$ cat src/rtl/sincos_sweep_aligner.sv
// -----------------------------------------------------------------------------
// sincos_sweep_aligner
//   Generates a programmable phase sweep for a sin/cos style core and pairs
//   every result the core returns with the {tag, phase} of the sample that
//   produced it. An in-order FIFO holds the outstanding samples, so the core's
//   latency does not need to be known. Results with no outstanding sample and
//   a core that stops answering are reported on sticky error flags.
//
// Ports
//   clk, resetn            clock, async active-low reset
//   start_i                launch a sweep (IDLE only); config below is latched
//   stop_i                 end issuing early (RUN only)
//   mode_i                 0 single sweep, 1 continuous
//   phase_start_i/step_i   first phase and increment (mod 2^PHASE_W)
//   count_i                samples per sweep
//   dut_valid_o/phase_o    registered issue strobe / phase to the core
//   dut_valid_i/result_i   result strobe / data from the core
//   out_valid_o            aligned word valid; tag/phase/result below
//   out_tag_o/phase_o/result_o
//   busy_o                 not IDLE
//   done_o                 one-cycle pulse at sweep completion
//   err_orphan_o           sticky: result arrived with nothing outstanding
//   err_timeout_o          sticky: drain gave up waiting for results
// -----------------------------------------------------------------------------
module sincos_sweep_aligner #(
  parameter int PHASE_W    = 32,
  parameter int RESULT_W   = 32,
  parameter int TAG_W      = 32,
  parameter int CNT_W      = 16,
  parameter int FIFO_DEPTH = 16,
  parameter int TIMEOUT    = 256
) (
  input  logic                clk,
  input  logic                resetn,
  input  logic                start_i,
  input  logic                stop_i,
  input  logic                mode_i,
  input  logic [PHASE_W-1:0]  phase_start_i,
  input  logic [PHASE_W-1:0]  phase_step_i,
  input  logic [CNT_W-1:0]    count_i,
  output logic                dut_valid_o,
  output logic [PHASE_W-1:0]  dut_phase_o,
  input  logic                dut_valid_i,
  input  logic [RESULT_W-1:0] dut_result_i,
  output logic                out_valid_o,
  output logic [TAG_W-1:0]    out_tag_o,
  output logic [PHASE_W-1:0]  out_phase_o,
  output logic [RESULT_W-1:0] out_result_o,
  output logic                busy_o,
  output logic                done_o,
  output logic                err_orphan_o,
  output logic                err_timeout_o
);

  localparam int AW = $clog2(FIFO_DEPTH);
  localparam int TW = (TIMEOUT > 1) ? $clog2(TIMEOUT) : 1;
  localparam logic [AW:0]   FULL_C = (AW+1)'(FIFO_DEPTH);
  localparam logic [TW-1:0] TO_LAST = TW'(TIMEOUT - 1);

  typedef enum logic [1:0] {S_IDLE, S_RUN, S_DRAIN, S_DONE} state_t;

  typedef struct packed {
    logic [TAG_W-1:0]   tag;
    logic [PHASE_W-1:0] phase;
  } entry_t;

  state_t               r_state, w_state_nxt;
  logic                 r_mode;
  logic [PHASE_W-1:0]   r_start, r_step, r_phase_acc;
  logic [CNT_W-1:0]     r_count, r_issued;
  logic [TAG_W-1:0]     r_tag;

  entry_t               r_mem [FIFO_DEPTH];
  logic [AW-1:0]        r_wr_ptr, r_rd_ptr;
  logic [AW:0]          r_fcnt;
  logic [TW-1:0]        r_to_cnt;

  logic                 r_dut_valid;
  logic [PHASE_W-1:0]   r_dut_phase;
  logic                 r_out_valid;
  logic [TAG_W-1:0]     r_out_tag;
  logic [PHASE_W-1:0]   r_out_phase;
  logic [RESULT_W-1:0]  r_out_result;
  logic                 r_err_orphan, r_err_timeout;

  logic w_full, w_empty, w_more, w_issue, w_last, w_pop, w_orphan, w_to_hit;
  entry_t w_head;

  // Full/empty come from the registered count, so a pop this cycle only
  // frees a slot for the following cycle.
  assign w_full   = (r_fcnt == FULL_C);
  assign w_empty  = (r_fcnt == '0);
  assign w_more   = (r_issued != r_count);
  assign w_issue  = (r_state == S_RUN) && !stop_i && w_more && !w_full;
  assign w_last   = w_issue && ((r_issued + CNT_W'(1)) == r_count);
  assign w_pop    = dut_valid_i && !w_empty;
  assign w_orphan = dut_valid_i && w_empty;
  assign w_head   = r_mem[r_rd_ptr];
  // TIMEOUT-th consecutive silent drain cycle with work still outstanding
  assign w_to_hit = (r_state == S_DRAIN) && !w_empty && !dut_valid_i &&
                    (r_to_cnt == TO_LAST);

  always_comb begin
    w_state_nxt = r_state;
    unique case (r_state)
      S_IDLE:  if (start_i) w_state_nxt = S_RUN;
      // !w_more only happens here for count==0; otherwise the last issue
      // either wraps (continuous) or moves to DRAIN (single).
      S_RUN:   if (stop_i || !w_more || (w_last && !r_mode)) w_state_nxt = S_DRAIN;
      S_DRAIN: if (w_empty || w_to_hit) w_state_nxt = S_DONE;
      S_DONE:  w_state_nxt = S_IDLE;
      default: w_state_nxt = S_IDLE;
    endcase
  end

  // Sample storage carries no reset; occupancy is tracked by pointers/count.
  always_ff @(posedge clk) begin
    if (w_issue) r_mem[r_wr_ptr] <= '{tag: r_tag, phase: r_phase_acc};
  end

  always_ff @(posedge clk or negedge resetn) begin
    if (!resetn) begin
      r_state       <= S_IDLE;
      r_mode        <= 1'b0;
      r_start       <= '0;
      r_step        <= '0;
      r_phase_acc   <= '0;
      r_count       <= '0;
      r_issued      <= '0;
      r_tag         <= '0;
      r_wr_ptr      <= '0;
      r_rd_ptr      <= '0;
      r_fcnt        <= '0;
      r_to_cnt      <= '0;
      r_dut_valid   <= 1'b0;
      r_dut_phase   <= '0;
      r_out_valid   <= 1'b0;
      r_out_tag     <= '0;
      r_out_phase   <= '0;
      r_out_result  <= '0;
      r_err_orphan  <= 1'b0;
      r_err_timeout <= 1'b0;
    end else begin
      r_state <= w_state_nxt;

      if (r_state == S_IDLE && start_i) begin
        r_mode      <= mode_i;
        r_start     <= phase_start_i;
        r_step      <= phase_step_i;
        r_count     <= count_i;
        r_phase_acc <= phase_start_i;
        r_issued    <= '0;
      end

      // Tag keeps running across continuous wraps.
      if (w_issue) begin
        r_tag <= r_tag + TAG_W'(1);
        if (w_last && r_mode) begin
          r_phase_acc <= r_start;
          r_issued    <= '0;
        end else begin
          r_phase_acc <= r_phase_acc + r_step;
          r_issued    <= r_issued + CNT_W'(1);
        end
      end

      r_dut_valid <= w_issue;
      if (w_issue) r_dut_phase <= r_phase_acc;

      if (w_issue) r_wr_ptr <= r_wr_ptr + AW'(1);
      // Abort flush: no pop can coincide (no dut_valid_i) and no push
      // happens in DRAIN, so the read pointer simply catches up.
      if (w_to_hit) begin
        r_rd_ptr <= r_wr_ptr;
        r_fcnt   <= '0;
      end else begin
        if (w_pop) r_rd_ptr <= r_rd_ptr + AW'(1);
        r_fcnt <= r_fcnt + (AW+1)'(w_issue) - (AW+1)'(w_pop);
      end

      r_out_valid <= w_pop;
      if (w_pop) begin
        r_out_tag    <= w_head.tag;
        r_out_phase  <= w_head.phase;
        r_out_result <= dut_result_i;
      end

      if (w_orphan) r_err_orphan  <= 1'b1;
      if (w_to_hit) r_err_timeout <= 1'b1;

      if (r_state != S_DRAIN || dut_valid_i || w_to_hit) r_to_cnt <= '0;
      else                                               r_to_cnt <= r_to_cnt + TW'(1);
    end
  end

  assign dut_valid_o   = r_dut_valid;
  assign dut_phase_o   = r_dut_phase;
  assign out_valid_o   = r_out_valid;
  assign out_tag_o     = r_out_tag;
  assign out_phase_o   = r_out_phase;
  assign out_result_o  = r_out_result;
  assign busy_o        = (r_state != S_IDLE);
  assign done_o        = (r_state == S_DONE);
  assign err_orphan_o  = r_err_orphan;
  assign err_timeout_o = r_err_timeout;

endmodule
$ cat config.mk
export PLATFORM = ihp-sg13g2
export DESIGN_NAME = sincos_sweep_aligner
export DESIGN_NICKNAME = d
export VERILOG_FILES = /design/src/rtl/sincos_sweep_aligner.sv
export SDC_FILE = /design/constraint.sdc
export NUM_CORES = 2
export LEC_CHECK = 0
export ABC_AREA = 1
export BUFFER_PORTS_ARGS = -buffer_cell sg13g2_buf_2
export CORE_AREA = 24 24 420 580
export CTS_CLUSTER_DIAMETER = 200
export DETAILED_ROUTE_END_ITERATION = 7
export DIE_AREA = 0 0 444 604
export MAX_ROUTING_LAYER = Metal4
export PLACE_DENSITY = 0.72
export SYNTH_ARGS = -nofsm -noshare
export SYNTH_HDL_FRONTEND = slang
export SYNTH_SLANG_ARGS = --single-unit
$ cat constraint.sdc
create_clock -name clk -period 9.05 [get_ports clk]
set_input_delay 0 -clock clk [delete_from_list [all_inputs] [get_ports clk]]
set_output_delay 0 -clock clk [all_outputs]
set_load 0.01 [all_outputs]
==> impl_metrics.csv <==
group,metric,value,unit
run_status,status,"complete, but fails checks",
run_status,violations,"max-fanout violations",
setup_path,path_class,"flop to flop",
route,routedWlPerCell,29.81,µm
place,portBuffers,251,
sta,period_share,43.50,%
route,postRouteAntennaNets,0,
sta,drv_fanout,1,
sta,slew_headroom,78.94,%
place,gp_congestion,0.7010,
grt,gr-total-overflow,0,
route,first_pass_iters,5,
setup_path,rrSetupSlack,5.11,ns
route,post_drt_via_cell_ratio,6.142,
setup_path,worstPathRequired,9.35,ns
setup_path,crit_path_end_kind,"flop",
floorplan,core,0.2185,mm²
cts,clkLatencyLatePin,0.44,ns
logic_synthesis,synth_seq_area_share,58.02,%
cts,clk_path_buf_depth,4,
sta,skew,0.02627,ns
final_layout,drive_gt1_share,6.647,%
floorplan,die_w,444,µm
grt,antenna_found_initial,2,
route,vias,52862,
final_layout,layout_commonest_cell,"o21ai_1",
cts,cts_buffers,217,
sta,hold_viol,0,
route,routed_wl,256.6,mm
logic_synthesis,synth_seq_cells,1340,
sta,slew_viol_final,0,
final_layout,fill_cells,10881,
logic_synthesis,synthFlopType,"dfrbpq_1",
route,metal3_length,107.8,mm
floorplan,num_tap_cells,0,
sta,final-setup-viol-count,0,
route,metal2Wirelength,133.3,mm
cts,clk_root_buffer_cell,"buf_16",
route,drcViolationCount,0,
cts,htree_levels,5,
final_layout,finalCoreUtilization,61.69,%
floorplan,ios,252,
worst_hold_path,hold_path.class,"input port to flop",
grt,grt_max_degree,17,
floorplan,start_util,51.78,%
sta,setup_tns,0,ns
setup_path,cp_max_fo,8,
setup_path,crit_arrival,4.24,ns
floorplan,fp-row-count,146,
cts,cts_sinks,1340,
place,place_area,0.1226,mm²
sta,worst_pin_slew,0.5280,ns
setup_path,cp_top_family,"simple AND/OR/NAND/NOR gates",
cts,tritoncts,"done",
logic_synthesis,synth_area_per_cell,16.71,µm²
final_layout,diodes,0,
pwr,leakage,6093,nW
cts,cts-resized-gates,0,
job,cap_viol_max_count,0,
final_layout,multi_input_area,0.03923,mm²
logic_synthesis,synth.distinct_cells,35,
final_layout,syn_to_final_growth,19.14,%
logic_synthesis,ys_warn_count,1,
route,wl_metal4,15.45,mm
logic_synthesis,syn_area,0.1132,mm²
grt,first_global_vias,51971,
final_layout,nNetsFinal,8717,
route,drt_iter0_markers,3372,
pwr,powerDensity,163.8,mW/mm²
setup_path,slowest_delay,0.28,ns
setup_path,cp-start-kind,"flop",
sta,rsz0062_at_grt,"false",
floorplan,die_h,604,µm
floorplan,die-area,0.2682,mm²
pwr,vdd_ir_drop_max,8.356,mV
grt,grt_first_pass_wirelength,383.9,mm
cts,clkTransAtPathRegs,0.03,ns
final_layout,seq_area,0.06565,mm²
logic_synthesis,syn_inst,6771,
sta,fin_crit,3.937,ns
grt,grt_usage,16.73,%
final_layout,stdcell_count,8606,
setup_path,crit_path_top_delay_cell,"nand2_2",
final_layout,final_area,0.1348,mm²
place,dp_hpwl,194.7,mm
setup_path,path_buf_inv,15,
final_layout,final_cell_mix,"o21ai_1 (1544), dfrbpq_1 (1340), nand2_1 (1320)",
sta,fmax,254.0,MHz
place,place_inst,8255,
-- stage by stage --
step	total power (W)	hold slack [ns]	worst slack [ns]
after global placement	0.01642	0.1691	5.163
after CTS	0.02204	0.002679	5.129
after floorplan	0.01480	0.09701	5.940
after detailed placement	0.01658	0.1704	5.206
final	0.02209	0.1164	5.113
after global routing	0.02304	0.01696	4.787
-- registers in the layout (all words and copies together) (netlist names), 2 cells and up --
name	count
r_phase_acc	32
r_fcnt	5
r_wr_ptr	4
out_phase_o	32
dut_phase_o	32
out_result_o	32
r_state	2
out_tag_o	32
r_issued	16
r_rd_ptr	4
r_count	16
r_mem	1024
r_to_cnt	8
r_step	32
r_start	32
r_tag	32
-- routing by layer --
layer | track usage (%) | up-vias | share of wire (%)
Metal2 | 30.67 | 24776 | 52
Metal5 | - | - | 0
Metal1 | - | 26195 | -
Metal4 | 0.7917 | 0 | 6.0
Metal3 | 18.34 | 1891 | 42
-- repair_timing --
action | in CTS | in global routing
setup buffers | 0 | 0
hold buffers | 125 | 0
hold endpoints to repair | 165 | 0
-- final cells by class --
class | instances | area share [%]
multi-input combinational | 4484 | 29.10
inverter | 348 | 1.560
sequential | 1340 | 48.69
clock buffer | 225 | 7.571
timing repair buffer | 1184 | 7.553
tie | 1024 | 5.513
clock inverter | 1 | 0.008075
-- where the power goes --
group	internal, W	switching [W]
clock	0.00362	0.00181
sequential	0.0106	0.000729
combinational	0.00180	0.00352
total	0.0160	0.00606
-- cells in the mapped netlist (all sizes together), types with 10 or more instances --
cell type / number / area share, %
a22oi: 60 / 0.58
mux2: 69 / 1.1
buf: 596 / 5.4
dfrbpq: 1340 / 58
nor2: 562 / 3.7
nand3: 157 / 1.3
nor4: 159 / 1.6
nor2b: 10 / 0.080
xor2: 30 / 0.38
a21o: 29 / 0.33
xnor2: 77 / 0.99
a21oi: 139 / 1.1
nand2: 1344 / 8.7
nand2b: 151 / 1.2
nor3: 99 / 0.79
nand4: 49 / 0.47
inv: 348 / 1.9
o21ai: 1544 / 12
-- worst min-delay path, delay by kind of cell --
family	cells	cell delay, ns
AO/OA/AOI/OAI	1	0.04
buffers and inverters	2	0.44
AND/OR/NAND/NOR	1	0.04
-- logic make-up after synthesis --
kind of cell / Yosys count / synth area share (%)
AO/OA/AOI/OAI: 1773 / 14.41
XOR/XNOR: 107 / 1.373
buffers and inverters: 946 / 7.307
flip-flops: 1340 / 58.02
multiplexers: 69 / 1.106
other: 1 / 0.006414
AND/OR/NAND/NOR: 2535 / 17.78
-- path summary, 6_finish.rpt --
check	start	endpoint	depth (start not counted)
max	r_issued[0]	r_phase_acc[4]	37
min	phase_step_i[30]	r_step[30]	4
max reg2reg	r_issued[0]	r_phase_acc[4]	37
min reg2reg	r_to_cnt[0]	r_to_cnt[0]	1
max in group asynchronous	resetn	dut_phase_o[3]	8
min in group asynchronous	resetn	r_phase_acc[10]	2
No activity file was read; power rests on OpenSTA's default activity.
